===== src/rtl/bcd2bin.sv =====
// bcd2bin: serial reverse double-dabble converter.
// Turns NDIGIT packed BCD digits into an NBIT binary value, one result bit per
// clock cycle, LSB first. The serial bits appear on ser_out/ser_valid, and the
// full result is latched on bin_out when done pulses.
module bcd2bin #(
    parameter int NDIGIT = 2,
    parameter int NBIT   = 7
) (
    input  logic                  clk,
    input  logic                  rst,
    input  logic                  start,
    input  logic [NDIGIT*4-1:0]   bcd_in,
    output logic                  busy,
    output logic                  done,
    output logic [NBIT-1:0]       bin_out,
    output logic                  err,
    output logic                  ovf,
    output logic                  ser_out,
    output logic                  ser_valid
);

    localparam int W  = NDIGIT * 4;
    localparam int CW = $clog2(NBIT + 1);
    localparam logic [CW-1:0] LAST = CW'(NBIT - 1);

    typedef enum logic {
        IDLE,
        SHIFT
    } state_t;

    state_t           state;
    logic [W-1:0]     work;      // remaining BCD value, halved each iteration
    logic [NBIT-1:0]  acc;       // binary bits collected so far, entering at the MSB
    logic [CW-1:0]    cnt;       // completed iterations

    logic [W+NBIT-1:0] cat;
    logic [W-1:0]      nxt_work;
    logic [NBIT-1:0]   nxt_acc;
    logic              bad_digit;

    // One iteration: shift {work,acc} right, then pull every digit >= 8 back by 3
    // so that each digit again holds a valid half of its decimal weight.
    always_comb begin
        // NOTE: every signal gets a value before any conditional update, so no latch is inferred.
        cat      = {work, acc} >> 1;
        nxt_acc  = cat[NBIT-1:0];
        nxt_work = cat[W+NBIT-1:NBIT];
        for (int i = 0; i < NDIGIT; i++) begin
            if (nxt_work[4*i +: 4] >= 4'd8)
                nxt_work[4*i +: 4] = nxt_work[4*i +: 4] - 4'd3;
        end
    end

    // Flag a request containing any non-decimal digit.
    always_comb begin
        bad_digit = 1'b0;
        for (int i = 0; i < NDIGIT; i++) begin
            if (bcd_in[4*i +: 4] > 4'd9)
                bad_digit = 1'b1;
        end
    end

    // Control FSM with registered outputs; the result registers change only
    // together with done.
    always_ff @(posedge clk or negedge rst) begin
        if (!rst) begin
            state     <= IDLE;
            work      <= '0;
            acc       <= '0;
            cnt       <= '0;
            busy      <= 1'b0;
            done      <= 1'b0;
            bin_out   <= '0;
            err       <= 1'b0;
            ovf       <= 1'b0;
            ser_out   <= 1'b0;
            ser_valid <= 1'b0;
        end else begin
            // NOTE: non-blocking assignments so every register samples pre-edge values.
            done      <= 1'b0;
            ser_valid <= 1'b0;
            case (state)
                IDLE: begin
                    if (start) begin
                        if (bad_digit) begin
                            err     <= 1'b1;
                            ovf     <= 1'b0;
                            bin_out <= '0;
                            done    <= 1'b1;
                        end else begin
                            work  <= bcd_in;
                            acc   <= '0;
                            cnt   <= '0;
                            busy  <= 1'b1;
                            state <= SHIFT;
                        end
                    end
                end
                SHIFT: begin
                    work      <= nxt_work;
                    acc       <= nxt_acc;
                    cnt       <= cnt + 1'b1;
                    ser_out   <= work[0];
                    ser_valid <= 1'b1;
                    if (cnt == LAST) begin
                        bin_out <= nxt_acc;
                        ovf     <= (nxt_work != '0);
                        err     <= 1'b0;
                        done    <= 1'b1;
                        busy    <= 1'b0;
                        state   <= IDLE;
                    end
                end
                default: state <= IDLE;
            endcase
        end
    end

endmodule


===== config.mk =====
export PLATFORM = asap7
export DESIGN_NAME = bcd2bin
export DESIGN_NICKNAME = d
export VERILOG_FILES = /design/src/rtl/bcd2bin.sv
export SDC_FILE = /design/constraint.sdc
export NUM_CORES = 1
export LEC_CHECK = 0
export CAP_MARGIN = 25
export CORE_ASPECT_RATIO = 0.6
export CORE_MARGIN = 3
export CORE_UTILIZATION = 40
export CORNER = BC
export CTS_CLUSTER_DIAMETER = 10
export DETAILED_ROUTE_END_ITERATION = 10
export DONT_BUFFER_PORTS = 1
export GPL_ROUTABILITY_DRIVEN = 0
export PLACE_DENSITY_LB_ADDON = 0.3
export SETUP_SLACK_MARGIN = 2.0
export SLEW_MARGIN = 10
export SYNTH_ARGS = -nofsm -noshare
export SYNTH_HDL_FRONTEND = slang
export SYNTH_SLANG_ARGS = --single-unit
export TNS_END_PERCENT = 100

===== constraint.sdc =====
# times in ps, capacitances in fF
create_clock -name clk -period 189 [get_ports clk]
set_clock_uncertainty 20 [all_clocks]
set_input_delay 9.45 -clock clk [delete_from_list [all_inputs] [get_ports clk]]
set_output_delay 9.45 -clock clk [all_outputs]
set_load 0.5 [all_outputs]

==> results.rst, run 1 <==
.. list-table::
   :header-rows: 1

   * - Metric
     - Value
   * - Worst path max stage delay
     - 62 ps
   * - Buffer depth of the longest clock path
     - 2
   * - Failing checks
     - hold timing
   * - Number of iterations in the first detailed-routing pass
     - 3
   * - Global-route usage over all layers
     - 0.0318
   * - Post-synthesis sequential area ratio
     - 0.581
   * - Per-cell via count in the routed design
     - 6.23
   * - Clock latency reported for the late side of the worst-skew pair
     - 37 ps
   * - Parity-gate share of the synthesized area counting xor and xnor cells
     - 0.0238
   * - Setup TNS
     - 0 ps
   * - Placed cells
     - 191
   * - Final count of hold timing violations
     - 10
   * - Via total after detailed routing
     - 1,515
   * - I/O pins
     - 24
   * - Hold slack
     - -2.25 ps
   * - Die width
     - 15.2 um
   * - Kind of capture point of the worst setup path
     - flip-flop
   * - Starting Density
     - 0.432
   * - Reg2reg end
     - work[0]
   * - Initial DRC Count
     - 52
   * - Chain of cells forming the critical path
     - NAND2x1 > BUFx2 > OR3x1 > OA222x2 > BUFx2
   * - Final Max Tran Viols
     - 0
   * - First-pass GRT wire length
     - 722 um
   * - Area share of fa/ha/maj cells after synthesis
     - 0
   * - Primary FF master, synth
     - DFFASRHQNx1_ASAP7_75t_R
   * - Top library cells by usage in the layout, fill and taps aside
     - BUFx2_ASAP7_75t_R (48), DFFASRHQNx1_ASAP7_75t_R (31), TIEHIx1_ASAP7_75t_R (31)
   * - Number of flip-flops and latches in the synthesized netlist
     - 31
   * - Start of the worst register-to-register path
     - state
   * - Yosys warning count
     - 1
   * - Synthesized area per cell
     - 0.167 um2
   * - H-Tree Level Count
     - 2
   * - Final critical-path required period
     - 182 ps
   * - HPWL after detailed placement
     - 318 um
   * - Pin count of the biggest net entering global routing
     - 32
   * - Most frequent standard cell in the layout excluding fill and tap cells
     - BUFx2_ASAP7_75t_R
   * - Port Buffers
     - 0
   * - Critical path data arrival time
     - 188 ps
   * - Compound-cell area share of the yosys netlist
     - 0.216
   * - Area of the mapped netlist
     - 20.2 um2
   * - Cell chosen for the clock root
     - BUFx2_ASAP7_75t_R
   * - Height of the chip
     - 11.5 um
   * - Residual DRC count
     - 0
   * - Sum of M4 wire segment lengths after detailed routing
     - 45 um
   * - Tightest Pin Transition
     - 102 ps
   * - Pwr Total
     - 1.06 mW
   * - Area of the die
     - 175 um2
   * - Synth unique cells
     - 26
   * - Most prevalent standard cell on the critical path
     - BUFx2_ASAP7_75t_R
   * - Number of cells in the finished layout apart from fillers
     - 243
   * - Worst-case register-to-register setup slack
     - 7 ps
   * - Cell type contributing the most total cell area after synthesis
     - DFFASRHQNx1_ASAP7_75t_R
   * - Overflow after GRT
     - 0
   * - Antenna cells
     - 0
   * - Antenna violation net count after detailed routing
     - 0
   * - Type of element launching the critical path
     - flip-flop
   * - Length of routed M3 wiring
     - 216 um
   * - Buffering stage count on the worst path with inverters included
     - 2
   * - Status
     - finished with violations
   * - Worst hold path type
     - in -> async
   * - Number of buffers created by CTS
     - 5
   * - CTS tree
     - done
   * - Site Rows
     - 19
   * - Worst-path maximum fanout
     - 6
   * - Share of the core filled with cells in the final layout
     - 0.576
   * - Dominant combinational cell family by area after synthesis
     - compound AO/OA/AOI/OAI gates
   * - Stages on worst setup path
     - 5
   * - Critical path start-end classification
     - reg -> reg
   * - Category of cells accounting for the largest share of critical-path delay
     - flip-flops
   * - Post-synthesis async set-or-reset flop share
     - 1.00
   * - Placeable Area
     - 46.8 um2
   * - Total wirelength of the detailed-routed design
     - 454 um
   * - Ratio of total power to cell area
     - 39,500 nW/um2
   * - Max-cap violations
     - 0
   * - Peak clock frequency supported by timing
     - 5.48 GHz
   * - Post-DR wirelength/cell
     - 1.87 um
   * - Dominant cells by area after synthesis
     - DFFASRHQNx1_ASAP7_75t_R (58%), OAI22x1_ASAP7_75t_R (10%), INVx1_ASAP7_75t_R (5.8%)
   * - Number of nets in the layout
     - 215
   * - M2 Wirelength
     - 163 um
   * - Clock-pin slew on the worst setup and hold paths
     - 24 ps
   * - Slowest-stage cell, CP
     - DFFASRHQNx1_ASAP7_75t_R
   * - Period utilisation layout
     - 0.966
   * - Layout cell share with drive strength beyond 1
     - 0.371
   * - CTS sink cnt
     - 31
   * - Max rail drop VDD
     - 12,700 uV
   * - Synthesis-to-layout area growth
     - 33.3%
   * - Unrepaired setup endpoints after global routing
     - false
   * - Setup-violating endpoint count in the final report
     - 0
   * - Post-Syn Instances
     - 121
   * - Relative max-transition margin
     - 0.681
   * - Worst reg-to-reg path cell count
     - 5
   * - Number of global-route vias before repair
     - 1,447
   * - Post-synth top area share
     - 0.581
   * - Static leakage
     - 11.4 nW
   * - Endpoint required time on the critical path
     - 195 ps
   * - Simple-gate area share of the yosys netlist
     - 0.101
[layout make-up]
type                            count  area [um2]
Inverter                           27        1.18
Timing Repair Buffer               50        3.81
Clock inverter                      1      0.0729
Multi-Input combinational cell     58        6.91
Tie cell                           31        1.36
Sequential cell                    31        11.8
Tap cell                           38        1.11
Clock buffer                        7       0.773
Fill cell                         214        19.9
[worst min-delay path, delay by kind of cell]
kind	cells	cell delay, ps
buf+inv	4	75
[where the power goes]
group	total (mW)	switching (mW)	internal [mW]
Clock	0.186	0.0881	0.0977
Combinational	0.410	0.196	0.214
Sequential	0.469	0.103	0.366
[state kept, by name (all words and copies together), names as in the netlist]
| register | cells |
|---|---|
| work | 8 |
| bin_out | 7 |
| acc | 6 |
| cnt | 3 |
| busy | 1 |
| done | 1 |
| err | 1 |
| ovf | 1 |
| ser_out | 1 |
| ser_valid | 1 |
| state | 1 |
[logic make-up (layout without fill, tap and decap cells)]
logic type             Yosys count  after routing
AO/OA/AOI/OAI                   33             33
flip-flops                      31             31
buffers and inverters           31             85
AND/OR/NAND/NOR                 22             22
XOR/XNOR                         3              3
other                            1             31
[stage by stage]
stage	setup WS, ps	cell area [um2]
after floorplan	19.5	21.5
after global placement	16.0	22.9
after detailed placement	13.3	22.9
after CTS	3.83	26.9
after global routing	4.25	27.0
final	6.50	27.0
[worst max-delay path by stage]
stage	startpoint	to	slack, ps
finish	state	work[0]	7
global route	state	work[4]	4
CTS	state	work[0]	4
detailed placement	state	work[3]	13
global placement	state	work[3]	16
floorplan	cnt[0]	ovf	19
[synth_stat cells, types with 2 or more instances]
cell / instances
DFFASRHQNx1_ASAP7_75t_R: 31
INVx1_ASAP7_75t_R: 27
OAI22x1_ASAP7_75t_R: 14
AND3x1_ASAP7_75t_R: 6
OA21x2_ASAP7_75t_R: 5
AO21x1_ASAP7_75t_R: 4
AND2x2_ASAP7_75t_R: 3
AO221x1_ASAP7_75t_R: 3
NOR2x1_ASAP7_75t_R: 3
OR3x1_ASAP7_75t_R: 3
AND4x1_ASAP7_75t_R: 2
AO222x2_ASAP7_75t_R: 2
BUFx2_ASAP7_75t_R: 2
NAND2x1_ASAP7_75t_R: 2
OAI21x1_ASAP7_75t_R: 2
XNOR2x2_ASAP7_75t_R: 2
[repair_timing]
item | in CTS | in global routing
resized for setup | 0 | 1
endpoints found under the hold margin | 56 | 0
setup buffers | 0 | 1
hold buffers | 43 | 0
endpoints found under the setup margin | 0 | 2
[per-layer routing]
layer  track usage  vias up  part of all wire
M4          0.0106       19             0.099
M1               -      547                 -
M5          0.0148        0             0.059
M3          0.0621      108              0.48
M7               0        -                 0
M6               0        0                 0
M2          0.0676      841              0.36
Note: power is estimated with default switching activity, not from simulation.
==> run 2: changes to the inputs <==
==> constraint.sdc (replaced) <==
# times in ps, capacitances in fF
create_clock -name clk -period 189 [get_ports clk]
set_clock_uncertainty 20 [all_clocks]
set_input_delay 18.9 -clock clk [delete_from_list [all_inputs] [get_ports clk]]
set_output_delay 18.9 -clock clk [all_outputs]
set_load 0.5 [all_outputs]
==> run 2 against run 1 <==
Utilization fell by 1.2 points. Sequential power fell by 0.9%. Hold slack improved by 3.1 ps. Non-clock buffer count fell by 8. The run now ends clean. Count of clock-buffer cells in the layout did not move. Critical path depth fell by 1. Highest routed layer unchanged.
==> results.rst, run 2 (same netlist as run 1, synthesis figures left out) <==
.. list-table::
   :header-rows: 1

   * - Metric
     - Value
   * - Synthesis-to-layout area growth
     - 30.6%
   * - Reg power frac
     - 0.437
   * - Starting Density
     - 0.432
   * - Pwr Total
     - 1.06 mW
   * - Share of the core filled with cells in the final layout
     - 0.564
   * - Post-CTS sizing
     - 0
   * - Die width
     - 15.2 um
   * - Setup TNS
     - 0 ps
   * - Residual DRC count
     - 0
   * - Clock-pin slew on the worst setup and hold paths
     - 22 ps
   * - Endpoint required time on the critical path
     - 192 ps
   * - Static leakage
     - 11.1 nW
   * - Unrepaired setup endpoints after global routing
     - false
   * - Final count of hold timing violations
     - 0
   * - Ratio of total power to cell area
     - 40,300 nW/um2
   * - Number of cells in the finished layout apart from fillers
     - 235
   * - Largest reg by FF count
     - work
   * - Port Buffers
     - 0
   * - Placeable Area
     - 46.8 um2
   * - Clock latency reported for the late side of the worst-skew pair
     - 37 ps
   * - Placed cells
     - 191
   * - Per-cell via count in the routed design
     - 6.31
   * - Design internal power
     - 678 uW
   * - Site Rows
     - 19
   * - Kind of capture point of the worst setup path
     - flip-flop
   * - M2 Wirelength
     - 163 um
   * - Overflow after GRT
     - 0
   * - CTS sink cnt
     - 31
   * - Global-route usage over all layers
     - 0.0316
   * - Setup-violating endpoint count in the final report
     - 0
   * - Cell chosen for the clock root
     - BUFx2_ASAP7_75t_R
   * - First-pass GRT wire length
     - 717 um
   * - Hold slack
     - 0.799 ps
   * - Tightest Pin Transition
     - 101 ps
   * - Relative max-transition margin
     - 0.686
   * - Max reg flops
     - 8
   * - Number of buffers created by CTS
     - 5
   * - Length of routed M3 wiring
     - 205 um
   * - Final Max Tran Viols
     - 0
   * - Critical path data arrival time
     - 182 ps
   * - CTS tree
     - done
   * - Most frequent standard cell in the layout excluding fill and tap cells
     - BUFx2_ASAP7_75t_R
   * - Post-DR wirelength/cell
     - 1.91 um
   * - Via total after detailed routing
     - 1,483
   * - Layout cell share with drive strength beyond 1
     - 0.340
   * - Max-cap violations
     - 0
   * - Registers with the most flip-flops
     - work: 8 flops, bin_out: 7 flops, acc: 6 flops
   * - Initial DRC Count
     - 54
   * - Worst-path maximum fanout
     - 11
   * - Top library cells by usage in the layout, fill and taps aside
     - BUFx2_ASAP7_75t_R (40), DFFASRHQNx1_ASAP7_75t_R (31), TIEHIx1_ASAP7_75t_R (31)
   * - Clock network fraction of total power
     - 0.173
   * - Period utilisation layout
     - 0.947
   * - Max rail drop VDD
     - 12,200 uV
   * - Pin count of the biggest net entering global routing
     - 32
   * - Number of nets in the layout
     - 207
   * - Status
     - completed
   * - Area of the die
     - 175 um2
   * - Final critical-path required period
     - 179 ps
   * - Number of iterations in the first detailed-routing pass
     - 2
   * - Critical path start-end classification
     - reg -> reg
   * - Switching Power
     - 386 uW
   * - Logic pwr share
     - 0.390
   * - Height of the chip
     - 11.5 um
   * - Fraction of power spent switching nets
     - 0.363
   * - Number of global-route vias before repair
     - 1,436
   * - Peak clock frequency supported by timing
     - 5.59 GHz
   * - I/O pins
     - 24
   * - Antenna violation net count after detailed routing
     - 0
   * - H-Tree Level Count
     - 2
   * - Total wirelength of the detailed-routed design
     - 449 um
   * - Sum of M4 wire segment lengths after detailed routing
     - 42 um
   * - Buffer depth of the longest clock path
     - 2
   * - HPWL after detailed placement
     - 318 um
   * - Type of element launching the critical path
     - flip-flop
   * - Worst hold path type
     - in -> reg
   * - Antenna cells
     - 0
run 2: cell count changes in the layout (fill, tap and decap cells not counted), sizes merged:
cell	previous run	this run
BUF	57	49
run 2: metrics by stage:
| stage | area, um2 | worst slack, ps |
|---|---|---|
| 2_1_floorplan | 21.5 | 19.5 |
| 3_3_place_gp | 22.9 | 16.0 |
| 3_5_place_dp | 22.9 | 13.3 |
| 4_1_cts | 26.3 | 4.46 |
| 5_1_grt | 26.4 | 9.58 |
| 6_report | 26.4 | 10.0 |
run 2: worst paths after layout:
kind | start | end | slack, ps | cells past startpoint
setup / recovery | state | ovf | 10 | 4
hold / removal | bcd_in[2] | cnt[1] | 0.8 | 3
setup reg to reg | state | ovf | 10 | 4
hold reg to reg | bin_out[2] | bin_out[2] | 19 | 1
max in group asynchronous | rst | cnt[2] | 116 | 4
min in group asynchronous | rst | work[4] | 8 | 4
run 2: critical path, cell delays in order, from the launching register on:
cell	delay, ps
DFFASRHQNx1_ASAP7_75t_R	51
BUFx6f_ASAP7_75t_R	19
OR4x1_ASAP7_75t_R	28
BUFx3_ASAP7_75t_R	26
OAI22x1_ASAP7_75t_R	16
run 2: timing repair:
item | CTS | global route
setup buffers | 0 | 1
hold buffers | 35 | 0
endpoints found under the setup margin | 0 | 1
endpoints found under the hold margin | 52 | 0
run 2: cell type report:
cell class / instances / area [um2]
Multi-Input combinational cell: 58 / 6.90
Fill cell: 217 / 20.4
Tap cell: 38 / 1.11
Tie cell: 31 / 1.36
Timing Repair Buffer: 42 / 3.28
Inverter: 27 / 1.18
Clock inverter: 1 / 0.0729
Sequential cell: 31 / 11.8
Clock buffer: 7 / 0.773
run 2: power groups by stage:
stage,Clock (mW),Combinational (mW),Sequential (mW)
final,0.184,0.415,0.465
after global routing,0.194,0.439,0.471
after CTS,0.186,0.403,0.468
after detailed placement,0,0.369,0.476
after global placement,0,0.365,0.474
after floorplan,0,0.316,0.463
run 2: per-layer routing:
| layer | part of all wire | track usage | vias to the layer above |
|---|---|---|---|
| M1 | - | - | 531 |
| M2 | 0.36 | 0.0666 | 828 |
| M3 | 0.46 | 0.0591 | 100 |
| M4 | 0.094 | 0.0106 | 24 |
| M5 | 0.085 | 0.0189 | 0 |
| M6 | 0 | 0 | 0 |
| M7 | 0 | 0 | - |
